File: src/rtl/pipe_hazard_ctrl_if.sv
// rtl/pipe_hazard_ctrl_if.sv - decode/execute hazard inputs and pipeline-register control outputs
interface pipe_hazard_ctrl_if;
    logic [4:0] id_rs1_addr_i;
    logic [4:0] id_rs2_addr_i;
    logic       id_rs1_use_i;
    logic       id_rs2_use_i;
    logic [4:0] ex_rd_addr_i;
    logic       ex_rd_we_i;
    logic       ex_is_load_i;
    logic       ex_jump_i;
    logic       ex_mdiv_start_i;
    logic       mdiv_done_i;
    logic       pc_hold_o;
    logic       if_id_stall_o;
    logic       if_id_flush_o;
    logic       id_ex_stall_o;
    logic       id_ex_flush_o;

    modport master (
        output id_rs1_addr_i, id_rs2_addr_i, id_rs1_use_i, id_rs2_use_i,
        output ex_rd_addr_i, ex_rd_we_i, ex_is_load_i, ex_jump_i,
        output ex_mdiv_start_i, mdiv_done_i,
        input  pc_hold_o, if_id_stall_o, if_id_flush_o, id_ex_stall_o, id_ex_flush_o
    );

    modport slave (
        input  id_rs1_addr_i, id_rs2_addr_i, id_rs1_use_i, id_rs2_use_i,
        input  ex_rd_addr_i, ex_rd_we_i, ex_is_load_i, ex_jump_i,
        input  ex_mdiv_start_i, mdiv_done_i,
        output pc_hold_o, if_id_stall_o, if_id_flush_o, id_ex_stall_o, id_ex_flush_o
    );
endinterface

File: src/rtl/pipe_hazard_ctrl.sv
// rtl/pipe_hazard_ctrl.sv - stall/flush sequencing for IF/ID, ID/EX and PC (load-use, mul/div, redirect)
module pipe_hazard_ctrl #(
    parameter int LOAD_LAT         = 1,
    parameter int REDIRECT_BUBBLES = 1,
    parameter int MDIV_TIMEOUT     = 64
) (
    input  logic                     clk,
    input  logic                     rst_n,
    pipe_hazard_ctrl_if.slave        hz,
    output logic [1:0]               ctrl_state_o,
    output logic                     err_timeout_o,
    output logic [31:0]              stall_cnt_o
);
    typedef enum logic [1:0] {
        S_RUN      = 2'd0,
        S_LU_STALL = 2'd1,
        S_MDIV     = 2'd2,
        S_REDIRECT = 2'd3
    } state_e;

    localparam logic [2:0] LU_RELOAD = 3'(LOAD_LAT - 1);
    localparam logic [2:0] RD_RELOAD = 3'(REDIRECT_BUBBLES - 1);
    localparam logic [7:0] MDIV_TO   = 8'(MDIV_TIMEOUT);

    state_e      state_q, state_d;
    logic [2:0]  cnt_q, cnt_d;
    logic [7:0]  mcnt_q, mcnt_d;
    logic        err_q, err_d;
    logic [31:0] stall_cnt_q, stall_cnt_d;
    logic        pc_hold, if_id_stall, if_id_flush, id_ex_stall, id_ex_flush;
    logic        lu_haz;

    assign lu_haz = hz.ex_is_load_i & hz.ex_rd_we_i & (hz.ex_rd_addr_i != 5'd0) &
                    ((hz.id_rs1_use_i & (hz.id_rs1_addr_i == hz.ex_rd_addr_i)) |
                     (hz.id_rs2_use_i & (hz.id_rs2_addr_i == hz.ex_rd_addr_i)));

    always_comb begin
        state_d     = state_q;
        cnt_d       = cnt_q;
        mcnt_d      = mcnt_q;
        err_d       = err_q;
        pc_hold     = 1'b0;
        if_id_stall = 1'b0;
        if_id_flush = 1'b0;
        id_ex_stall = 1'b0;
        id_ex_flush = 1'b0;
        case (state_q)
            S_RUN: begin
                if (hz.ex_jump_i) begin
                    if_id_flush = 1'b1;
                    id_ex_flush = 1'b1;
                    if (REDIRECT_BUBBLES > 1) begin
                        state_d = S_REDIRECT;
                        cnt_d   = RD_RELOAD;
                    end
                end else if (hz.ex_mdiv_start_i && !hz.mdiv_done_i) begin
                    pc_hold     = 1'b1;
                    if_id_stall = 1'b1;
                    id_ex_stall = 1'b1;
                    state_d     = S_MDIV;
                    mcnt_d      = 8'd1;
                end else if (!hz.ex_mdiv_start_i && lu_haz) begin
                    pc_hold     = 1'b1;
                    if_id_stall = 1'b1;
                    id_ex_flush = 1'b1;
                    if (LOAD_LAT > 1) begin
                        state_d = S_LU_STALL;
                        cnt_d   = LU_RELOAD;
                    end
                end
            end
            S_LU_STALL: begin
                // EX holds a bubble here, so a redirect cannot originate from it
                pc_hold     = 1'b1;
                if_id_stall = 1'b1;
                id_ex_flush = 1'b1;
                if (cnt_q <= 3'd1) begin
                    state_d = S_RUN;
                    cnt_d   = 3'd0;
                end else begin
                    cnt_d = cnt_q - 3'd1;
                end
            end
            S_MDIV: begin
                if (hz.mdiv_done_i) begin
                    state_d = S_RUN;
                    mcnt_d  = 8'd0;
                end else if (mcnt_q == MDIV_TO) begin
                    err_d   = 1'b1;
                    state_d = S_RUN;
                    mcnt_d  = 8'd0;
                end else begin
                    pc_hold     = 1'b1;
                    if_id_stall = 1'b1;
                    id_ex_stall = 1'b1;
                    mcnt_d      = mcnt_q + 8'd1;
                end
            end
            S_REDIRECT: begin
                if_id_flush = 1'b1;
                if (hz.ex_jump_i) begin
                    id_ex_flush = 1'b1;
                    cnt_d       = RD_RELOAD;
                end else if (cnt_q <= 3'd1) begin
                    state_d = S_RUN;
                    cnt_d   = 3'd0;
                end else begin
                    cnt_d = cnt_q - 3'd1;
                end
            end
            default: state_d = S_RUN;
        endcase
        stall_cnt_d = (pc_hold && (stall_cnt_q != 32'hFFFF_FFFF)) ? stall_cnt_q + 32'd1 : stall_cnt_q;
    end

    always_ff @(posedge clk or negedge rst_n) begin
        if (!rst_n) begin
            state_q     <= S_RUN;
            cnt_q       <= 3'd0;
            mcnt_q      <= 8'd0;
            err_q       <= 1'b0;
            stall_cnt_q <= 32'd0;
        end else begin
            state_q     <= state_d;
            cnt_q       <= cnt_d;
            mcnt_q      <= mcnt_d;
            err_q       <= err_d;
            stall_cnt_q <= stall_cnt_d;
        end
    end

    // Gate with rst_n so the pipeline sees no stall/flush while reset is held
    assign hz.pc_hold_o     = pc_hold & rst_n;
    assign hz.if_id_stall_o = if_id_stall & rst_n;
    assign hz.if_id_flush_o = if_id_flush & rst_n;
    assign hz.id_ex_stall_o = id_ex_stall & rst_n;
    assign hz.id_ex_flush_o = id_ex_flush & rst_n;
    assign ctrl_state_o     = state_q;
    assign err_timeout_o    = err_q;
    assign stall_cnt_o      = stall_cnt_q;
endmodule

File: src/flat_wrapper.sv
// flat-port wrapper written by rule: the top's interface ports become plain ports
module pipe_hazard_ctrl_flat 
#(
    parameter int LOAD_LAT         = 1,
    parameter int REDIRECT_BUBBLES = 1,
    parameter int MDIV_TIMEOUT     = 64
)
  (clk, rst_n, ctrl_state_o, err_timeout_o, stall_cnt_o, hz_id_rs1_addr_i, hz_id_rs2_addr_i, hz_id_rs1_use_i, hz_id_rs2_use_i, hz_ex_rd_addr_i, hz_ex_rd_we_i, hz_ex_is_load_i, hz_ex_jump_i, hz_ex_mdiv_start_i, hz_mdiv_done_i, hz_pc_hold_o, hz_if_id_stall_o, hz_if_id_flush_o, hz_id_ex_stall_o, hz_id_ex_flush_o);
  pipe_hazard_ctrl_if hz_i ();
  input  logic clk;
  input  logic rst_n;
  output logic [1:0] ctrl_state_o;
  output logic err_timeout_o;
  output logic [31:0] stall_cnt_o;
  input wire logic [$bits(hz_i.id_rs1_addr_i)-1:0] hz_id_rs1_addr_i;
  input wire logic [$bits(hz_i.id_rs2_addr_i)-1:0] hz_id_rs2_addr_i;
  input wire logic [$bits(hz_i.id_rs1_use_i)-1:0] hz_id_rs1_use_i;
  input wire logic [$bits(hz_i.id_rs2_use_i)-1:0] hz_id_rs2_use_i;
  input wire logic [$bits(hz_i.ex_rd_addr_i)-1:0] hz_ex_rd_addr_i;
  input wire logic [$bits(hz_i.ex_rd_we_i)-1:0] hz_ex_rd_we_i;
  input wire logic [$bits(hz_i.ex_is_load_i)-1:0] hz_ex_is_load_i;
  input wire logic [$bits(hz_i.ex_jump_i)-1:0] hz_ex_jump_i;
  input wire logic [$bits(hz_i.ex_mdiv_start_i)-1:0] hz_ex_mdiv_start_i;
  input wire logic [$bits(hz_i.mdiv_done_i)-1:0] hz_mdiv_done_i;
  output wire logic [$bits(hz_i.pc_hold_o)-1:0] hz_pc_hold_o;
  output wire logic [$bits(hz_i.if_id_stall_o)-1:0] hz_if_id_stall_o;
  output wire logic [$bits(hz_i.if_id_flush_o)-1:0] hz_if_id_flush_o;
  output wire logic [$bits(hz_i.id_ex_stall_o)-1:0] hz_id_ex_stall_o;
  output wire logic [$bits(hz_i.id_ex_flush_o)-1:0] hz_id_ex_flush_o;
  assign hz_i.id_rs1_addr_i = hz_id_rs1_addr_i;
  assign hz_i.id_rs2_addr_i = hz_id_rs2_addr_i;
  assign hz_i.id_rs1_use_i = hz_id_rs1_use_i;
  assign hz_i.id_rs2_use_i = hz_id_rs2_use_i;
  assign hz_i.ex_rd_addr_i = hz_ex_rd_addr_i;
  assign hz_i.ex_rd_we_i = hz_ex_rd_we_i;
  assign hz_i.ex_is_load_i = hz_ex_is_load_i;
  assign hz_i.ex_jump_i = hz_ex_jump_i;
  assign hz_i.ex_mdiv_start_i = hz_ex_mdiv_start_i;
  assign hz_i.mdiv_done_i = hz_mdiv_done_i;
  assign hz_pc_hold_o = hz_i.pc_hold_o;
  assign hz_if_id_stall_o = hz_i.if_id_stall_o;
  assign hz_if_id_flush_o = hz_i.if_id_flush_o;
  assign hz_id_ex_stall_o = hz_i.id_ex_stall_o;
  assign hz_id_ex_flush_o = hz_i.id_ex_flush_o;
  pipe_hazard_ctrl #(.LOAD_LAT(LOAD_LAT), .REDIRECT_BUBBLES(REDIRECT_BUBBLES), .MDIV_TIMEOUT(MDIV_TIMEOUT)) u_core (.clk(clk), .rst_n(rst_n), .hz(hz_i), .ctrl_state_o(ctrl_state_o), .err_timeout_o(err_timeout_o), .stall_cnt_o(stall_cnt_o));
endmodule
File: config.mk
export PLATFORM = ihp-sg13g2
export DESIGN_NAME = pipe_hazard_ctrl_flat
export DESIGN_NICKNAME = d
export VERILOG_FILES = /design/src/rtl/pipe_hazard_ctrl_if.sv /design/src/rtl/pipe_hazard_ctrl.sv /design/src/flat_wrapper.sv
export SDC_FILE = /design/constraint.sdc
export NUM_CORES = 1
export LEC_CHECK = 0
export BUFFER_PORTS_ARGS = -buffer_cell sg13g2_buf_2
export CORE_ASPECT_RATIO = 0.8
export CORE_UTILIZATION = 54
export CTS_CLUSTER_SIZE = 6
export DETAILED_ROUTE_END_ITERATION = 8
export GPL_ROUTABILITY_DRIVEN = 1
export GPL_TIMING_DRIVEN = 0
export PLACE_DENSITY = 0.93
export SLEW_MARGIN = 10
export SYNTH_ARGS = -nofsm -noshare
export SYNTH_HDL_FRONTEND = slang
export SYNTH_SLANG_ARGS = --single-unit
export TNS_END_PERCENT = 20
File: constraint.sdc
create_clock -name clk -period 1.9 [get_ports clk]
set_input_delay 0.285 -clock clk [delete_from_list [all_inputs] [get_ports clk]]
set_output_delay 0.285 -clock clk [all_outputs]
set_load 0.01 [all_outputs]
## Word-level counts from Yosys, hierarchy flattened

Cells that the tools add are included.

- Output and inout bits: 40
- Bits in latches: 0
- Word-level logic and storage cells: 72
- Bits in read-only memories: 0
- Memories: 0
- RAM bits: 0
- Flip-flop bits (word level): 46
- Input bits: 24

- Bitwise logic cells: 11
- Divide/modulo/power cells: 0
- Reductions and logical operators: 12
- Shift operators: 0
- Mux-type cells: 29
- $mul: 0
- Magnitude comparators: 1
- $add $sub $neg: 3
- Equal/unequal tests: 11

Operators with widths:

| operator | number |
|---|---|
| $add A32 B1 Y32 const B | 1 |
| $mux W8 | 4 |
| $ne A32 B32 Y1 const B | 1 |
| $pmux W8 S2 | 1 |
| $mux W2 | 6 |
| $eq A5 B5 Y1 | 2 |
| $mux W1 | 10 |
| $and A1 B1 Y1 | 9 |
| $add A8 B1 Y8 const B | 1 |
| $eq A8 B7 Y1 const B | 1 |
| $pmux W2 S4 | 1 |
| $mux W3 | 2 |
| $pmux W1 S3 | 2 |
| $pmux W3 S2 | 1 |
| $reduce_and A3 Y1 | 2 |
| $reduce_bool A5 Y1 | 1 |
| $eq A2 B2 Y1 const B | 2 |
| $ne A2 B2 Y1 const B | 2 |
| $pmux W1 S2 | 2 |
| $reduce_and A4 Y1 | 1 |
| $reduce_bool A2 Y1 | 2 |
| $le A3 B1 Y1 const B | 1 |
| $logic_and A1 B1 Y1 | 3 |
| $ne A3 B2 Y1 const B | 1 |
| 7 further kinds | 8 |

## Depth between registers and ports, before layout

Gate-level depths: netlist (run 1).

- Word-level depth: 10
- Depth in mapped cells: 9
- Mapped depth without buffers: 7

## Least setup slack after synthesis (run 1)

Ideal clock, no wire load.

- Path kind: flip-flop to output port
- Start point: register u_core.mcnt_q[1]
- End point: output port hz_pc_hold_o
- Path slack: 0.476 ns
- Buffers on the path: 1
- Cell stages (with the launch flop): 8
- Required time: 1.615 ns
- Data arrival time: 1.139 ns
- Cells stage by stage: dfrbpq_1 -> or4_1 -> or4_1 -> mux2_1 -> nand2_1 -> nand2_1 -> and2_1 -> buf_1

- Cells in the longest elaborated chain, start to end: 5

RTL lines:

| element | line | RTL |
|---|---|---|
| start: declaration | pipe_hazard_ctrl.sv:27 | `logic [7:0] mcnt_q, mcnt_d;` |
| start signal: assignment | pipe_hazard_ctrl.sv:126 | `mcnt_q <= mcnt_d;` |
| $eq A8 B7 Y1 | pipe_hazard_ctrl.sv:88 | `end else if (mcnt_q == MDIV_TO) begin` |
| $mux W1 (2 in a row) | - |  |
| $pmux W1 S3 | - |  |
| $and A1 B1 Y1 | - |  |
| end: declaration | flat_wrapper.sv:25 | `output wire logic [$bits(hz_i.pc_hold_o)-1:0] hz_pc_hold_o;` |

Every way passes these cells.

## Worst setup path in the final report (run 1)

- Start point: register u_core.stall_cnt_q[16], in the netlist u_core.stall_cnt_o[16]
- End point: register u_core.stall_cnt_q[20], in the netlist u_core.stall_cnt_o[20]

- Cells in the longest elaborated chain, start to end: 2
- Elaborated cells between the ends (all ways): 3
- Classes of those cells: add/sub (1); eq/ne (1); reduce/logical (1)

RTL lines:

| element | line | RTL |
|---|---|---|
| start: declaration | pipe_hazard_ctrl.sv:29 | `logic [31:0] stall_cnt_q, stall_cnt_d;` |
| start signal: assignment | pipe_hazard_ctrl.sv:128 | `stall_cnt_q <= stall_cnt_d;` |
| branches (longest 2 deep; another with $add A32 B1 Y32) | - |  |

Several ways; the timed one is not identified.
A chain may end at the register's enable or synchronous reset.

==> results of run 1 <==
==> cells by family after synthesis <==
logic type             synth area share, %
buffers and inverters                 4.62
multiplexers                          2.18
AO/OA/AOI/OAI                         5.32
other                                0.175
AND/OR/NAND/NOR                       25.0
XOR/XNOR                              13.3
flip-flops                            49.5
==> sequential cells by signal (all words and copies together) (netlist names) <==
name	cells
u_core.ctrl_state_o	1
u_core.err_timeout_o	1
u_core.mcnt_q	8
u_core.stall_cnt_o	32
==> layout make-up <==
class / count / area, um2
tie: 1 / 7.26
fill: 334 / 2390
timing repair buffer: 74 / 650
clock buffer: 9 / 131
inverter: 11 / 59.9
buffer: 7 / 132
sequential: 42 / 2060
clock inverter: 6 / 32.7
multi-input combinational: 172 / 1910
==> worst min-delay path by stage <==
stage                         start                   end  slack, ns  cells past startpoint
5_1_grt        u_core.err_timeout_o  u_core.err_timeout_o       0.30                      2
4_1_cts        u_core.err_timeout_o  u_core.err_timeout_o       0.28                      2
6_report       u_core.err_timeout_o  u_core.err_timeout_o       0.29                      2
3_3_place_gp   u_core.err_timeout_o  u_core.err_timeout_o       0.27                      2
2_1_floorplan      u_core.mcnt_q[7]      u_core.mcnt_q[7]       0.27                      2
3_5_place_dp   u_core.err_timeout_o  u_core.err_timeout_o       0.27                      2
==> worst max-delay path, cell delays in order, from the launching register on <==
cell,delay (ns)
dfrbpq_1,0.24
and4_1,0.21
nand4_1,0.17
nor4_2,0.25
nor2b_2,0.17
a21oi_2,0.11
buf_8,0.13
buf_1,0.16
nand4_1,0.12
xnor2_1,0.11
==> power breakdown <==
part	switching (W)	internal (W)	total, W
Sequential	0.0000449	0.00127	0.00131
Clock	0.000196	0.000183	0.000379
Combinational	0.0000926	0.0000997	0.000192
Total	0.000334	0.00155	0.00189
==> metal layers <==
metal / vias to the layer above / GRT usage (%) / part of all wire [%]
Metal5: - / 0 / 0
Metal2: 839 / 18.8 / 52
Metal3: 51 / 11.8 / 44
Metal4: 0 / 0.483 / 4.4
Metal1: 1013 / - / -
==> Yosys cell counts <==
cell	instances	area [um2]
a21oi_1	6	54.4
and3_1	1	12.7
nor4_1	1	10.9
buf_8	5	118
or2_1	2	18.1
nand4_1	20	218
mux2_1	5	90.7
a22oi_1	4	43.4
dfrbpq_1	42	2060
buf_1	2	14.5
and2_1	17	154
nand3b_1	1	12.7
xor2_1	9	131
nor2b_1	6	54.4
a21oi_2	1	14.5
nor2_2	2	21.8
tielo	1	7.26
nand2_1	21	152
o21ai_1	12	109
or4_1	2	29.0
nor4_2	3	65.3
nor2_1	6	43.5
and4_1	4	58.1
xnor2_1	29	421
inv_1	11	59.9
nor3_1	2	18.1
and2_2	1	10.9
nand3_1	14	127
nand2b_1	2	18.1
nor2b_2	1	12.7
==> metrics by stage <==
stage,hold WS (ns),utilization (%),worst slack (ns)
after global placement,0.272,64.1,0.146
final,0.285,67.5,0.0960
after CTS,0.285,67.5,0.0684
after floorplan,0.265,-,0.476
after global routing,0.299,67.5,-0.0177
after detailed placement,0.272,65.3,-0.0781
==> results.json, run 1 <==
{
  "status": "completed",
  "ys_seq_area_share_pct": 49.5,
  "syn_to_final_growth_pct": 19.6,
  "routedWlPerCell_um": 24.7,
  "root_buffer": "buf_4",
  "netlist_area_um2": 4160,
  "cellLeakagePower_nw": 184,
  "fin_nets": 342,
  "nWellTaps": 0,
  "cts_made_buffers": 9,
  "drtPass1Iterations": 4,
  "die_w_um": 133,
  "antenna_found_initial": 0,
  "initial_utilization_pct": 56.5,
  "layout-drive-gt1-share_pct": 26.4,
  "hpwlAfterDp_um": 6400,
  "cts_sinks": 42,
  "ctsLongestPathBuffers": 2,
  "wl_metal4_um": 350,
  "grt_pass1_wl_um": 12600,
  "wl_um": 7950,
  "reg2reg_slack_ns": 0.1,
  "cp_max_fo": 8,
  "period_needed_ns": 1.80,
  "cts_tree": "done",
  "rsz0062_at_grt": "true",
  "start_kind": "register",
  "worst-setup-path-type": "reg -> reg",
  "n_antenna_cell": 0,
  "avgSynthCellArea_um2": 17.8,
  "syn_nets": 257,
  "r2r-start": "u_core.stall_cnt_o[16]",
  "fin_cells": 322,
  "skew_ns": 0.00408,
  "drt_iter0_drc": 105,
  "cap_violations": 0,
  "wl_metal2_um": 4110,
  "drv_fanout": 0,
  "dr_total_vias": 1903,
  "first_global_vias": 2009,
  "synth_cells": 233,
  "viasPerCell": 5.91,
  "core_um2": 7370,
  "max_freq_mhz": 554,
  "total_power_w": 0.00189,
  "ys_ff_latch": 42,
  "drc_errors": 0,
  "final_cell_mix": "buf_2 (62), dfrbpq_1 (42), xnor2_1 (29)",
  "rows": 20,
  "fin_area_um2": 4980,
  "cts_resized": 0,
  "port_buffers": 62,
  "layout_commonest_cell": "buf_2",
  "die_h_um": 113,
  "gr-total-overflow": 0,
  "grt_use_total_pct": 7.51,
  "finalMaxSlewViolations": 0,
  "clkTransAtPathRegs_ns": 0.05,
  "p_per_area_nw_per_um2": 379,
  "cp.arrival_ns": 1.90,
  "ant_nets": 0,
  "worstMarginPinSlew_ns": 0.341,
  "startpoint": "u_core.stall_cnt_o[16]",
  "cts_max_level": 3,
  "reg2reg_to": "u_core.stall_cnt_o[20]",
  "hold_class": "reg -> reg",
  "ios": 64,
  "setup_violations": 0,
  "cp-endpoint": "u_core.stall_cnt_o[20]",
  "irDropWorstVdd_v": 0.00443,
  "place_congestion": 0.568,
  "dieArea_um2": 15100,
  "metal3_length_um": 3490,
  "crit_path_end_kind": "register",
  "fin_crit_sh_pct": 94.9,
  "postCtsSetupBuffers": 0,
  "slew_headroom_pct": 86.4,
  "hold_viol_final": 0,
  "worstPathRequired_ns": 1.99,
  "grt_max_degree": 9,
  "yosys_warnings": 1,
  "tns_ns": 0,
  "placed_area_um2": 4810,
  "rr_worst_depth": 9,
  "ys_types": 30,
  "dp.cells": 307,
  "cts_hold_buf": 0,
  "clk_latency_ns": 0.23
}
(Power assumes the default switching activity.)
==> inputs of run 2 (changes only) <==
--- a/config.mk
+++ b/config.mk
@@ -6,6 +6,7 @@
 export NUM_CORES = 1
 export LEC_CHECK = 0
 export BUFFER_PORTS_ARGS = -buffer_cell sg13g2_buf_2
+export CAP_MARGIN = 15
 export CORE_ASPECT_RATIO = 0.8
 export CORE_UTILIZATION = 54
 export CTS_CLUSTER_SIZE = 6
@@ -13,6 +14,7 @@
 export GPL_ROUTABILITY_DRIVEN = 1
 export GPL_TIMING_DRIVEN = 0
 export PLACE_DENSITY = 0.93
+export SETUP_SLACK_MARGIN = 0.15
 export SLEW_MARGIN = 10
 export SYNTH_ARGS = -nofsm -noshare
 export SYNTH_HDL_FRONTEND = slang
==> run 2 against run 1 <==
  * Sequential power about the same
  * Sequential share of layout area decreased by 0.54 points
  * Final area increased by 1.4%
  * Via count increased by 2.3%
  * Clock power increased by 1%
  * Worst setup slack improved by 0.12 ns
  * Final cell count increased by 2.8%
  * Combinational power increased by 3%
  * Register-to-register slack improved by 0.14 ns
  * Global-route usage increased by 0.068 points
==> results.json, run 2 (same netlist as run 1, synthesis figures left out) <==
{
  "status": "completed",
  "hold_path_end": "u_core.err_timeout_o",
  "grt_use_total_pct": 7.57,
  "ctsLongestPathBuffers": 2,
  "antenna_found_initial": 0,
  "die_w_um": 133,
  "dr_total_vias": 1947,
  "crit_path_end_kind": "output pin",
  "cellLeakagePower_nw": 180,
  "rr_worst_depth": 10,
  "core_um2": 7370,
  "cp_max_fo": 5,
  "placed_area_um2": 4810,
  "start_kind": "register",
  "slew_headroom_pct": 86.5,
  "multiInputGateArea_um2": 1910,
  "worstPathRequired_ns": 1.62,
  "nFillCells": 333,
  "cap_violations": 0,
  "root_buffer": "buf_4",
  "r2r-start": "u_core.stall_cnt_o[12]",
  "n_antenna_cell": 0,
  "syn_to_final_growth_pct": 21.3,
  "final_cell_mix": "buf_2 (64), dfrbpq_1 (41), xnor2_1 (29)",
  "fin_crit_sh_pct": 88.6,
  "hold_class": "reg -> reg",
  "layout_commonest_cell": "buf_2",
  "largest_register_ffs": 32,
  "gr-total-overflow": 0,
  "max_freq_mhz": 594,
  "clkTransAtPathRegs_ns": 0.04,
  "first_global_vias": 2023,
  "irDropWorstVdd_v": 0.00445,
  "cts_sinks": 42,
  "rows": 20,
  "nWellTaps": 0,
  "routedWlPerCell_um": 24.5,
  "cp.arrival_ns": 1.40,
  "cts_made_buffers": 9,
  "wl_um": 8120,
  "initial_utilization_pct": 56.5,
  "reg2reg_to": "u_core.stall_cnt_o[16]",
  "cts_tree": "done",
  "ios": 64,
  "reg2reg_slack_ns": 0.24,
  "seq_area_um2": 2060,
  "total_power_w": 0.00190,
  "tns_ns": 0,
  "rsz0062_at_grt": "true",
  "fin_area_um2": 5050,
  "whs_path_depth": 2,
  "port_buffers": 62,
  "hpwlAfterDp_um": 6400,
  "layout-drive-gt1-share_pct": 26.6,
  "p_per_area_nw_per_um2": 376,
  "clk_latency_ns": 0.23,
  "place_congestion": 0.568,
  "ant_nets": 0,
  "die_h_um": 113,
  "hp-start": "u_core.err_timeout_o",
  "cts_max_level": 3,
  "drtPass1Iterations": 4,
  "drt_iter0_drc": 134,
  "finalMaxSlewViolations": 0,
  "grt_pass1_wl_um": 12700,
  "drv_fanout": 0,
  "grt_max_degree": 9,
  "worst-setup-path-type": "reg -> out",
  "worstMarginPinSlew_ns": 0.339,
  "fin_nets": 351,
  "viasPerCell": 5.88,
  "skew_ns": 0.00480,
  "period_needed_ns": 1.68,
  "drc_errors": 0,
  "setup_violations": 0,
  "dieArea_um2": 15100,
  "hold_viol_final": 0
}
-- run 2: report_power, final --
group	total (W)	switching, W	internal (W)
combinational	0.000197	0.0000944	0.000103
sequential	0.00132	0.0000455	0.00127
clock	0.000383	0.000199	0.000183
-- run 2: timing repair --
item / in CTS / in global routing
cloned: 0 / 0
gates resized for setup: 1 / 2
endpoints found under the hold margin: 0 / 0
hold buffers: 0 / 0
setup buffers: 4 / 5
setup endpoints to repair: 10 / 10
pin swaps: 2 / 1
-- run 2: how the worst max path moves through the flow --
stage,from,endpoint,slack [ns],cells after the start
2_1_floorplan,u_core.mcnt_q[1],hz_pc_hold_o,0.48,7
4_1_cts,u_core.mcnt_q[1],hz_pc_hold_o,0.13,8
3_5_place_dp,hz_ex_rd_addr_i[3],u_core.stall_cnt_o[23],-0.08,10
5_1_grt,u_core.mcnt_q[2],hz_pc_hold_o,0.10,8
3_3_place_gp,hz_ex_rd_addr_i[3],u_core.stall_cnt_o[18],0.15,9
6_report,u_core.mcnt_q[2],hz_pc_hold_o,0.22,8
-- run 2: layer usage --
metal,track usage (%),vias to the layer above,wire length [um]
Metal4,0.483,0,437
Metal3,11.8,68,3560
Metal2,19.1,850,4120
Metal1,-,1029,-
Metal5,0,-,0
-- run 2: critical path, cell delays in order, from the launching register on --
cell and delay, ns:
dfrbpq_1 0.21, or4_1 0.20, or4_1 0.20, mux2_1 0.13, nand2_1 0.09, nand2_2 0.09
and2_1 0.10, buf_1 0.07, buf_2 0.08
-- run 2: layout make-up --
class | count | share of cell area (%)
multi-input combinational | 172 | 37.8
tie | 1 | 0.144
inverter | 11 | 1.19
sequential | 42 | 40.8
buffer | 7 | 2.62
timing repair buffer | 83 | 14.2
clock buffer | 9 | 2.59
clock inverter | 6 | 0.647
-- run 2: per-stage QoR --
stage                     setup slack (ns)  cells  hold slack (ns)  util, %
after floorplan                      0.476    233            0.265        -
after global placement               0.146    295            0.272     64.1
after detailed placement           -0.0781    307            0.272     65.3
after CTS                            0.133    326            0.285     68.0
after global routing                 0.103    331            0.299     68.5
final                                0.216    331            0.285     68.5
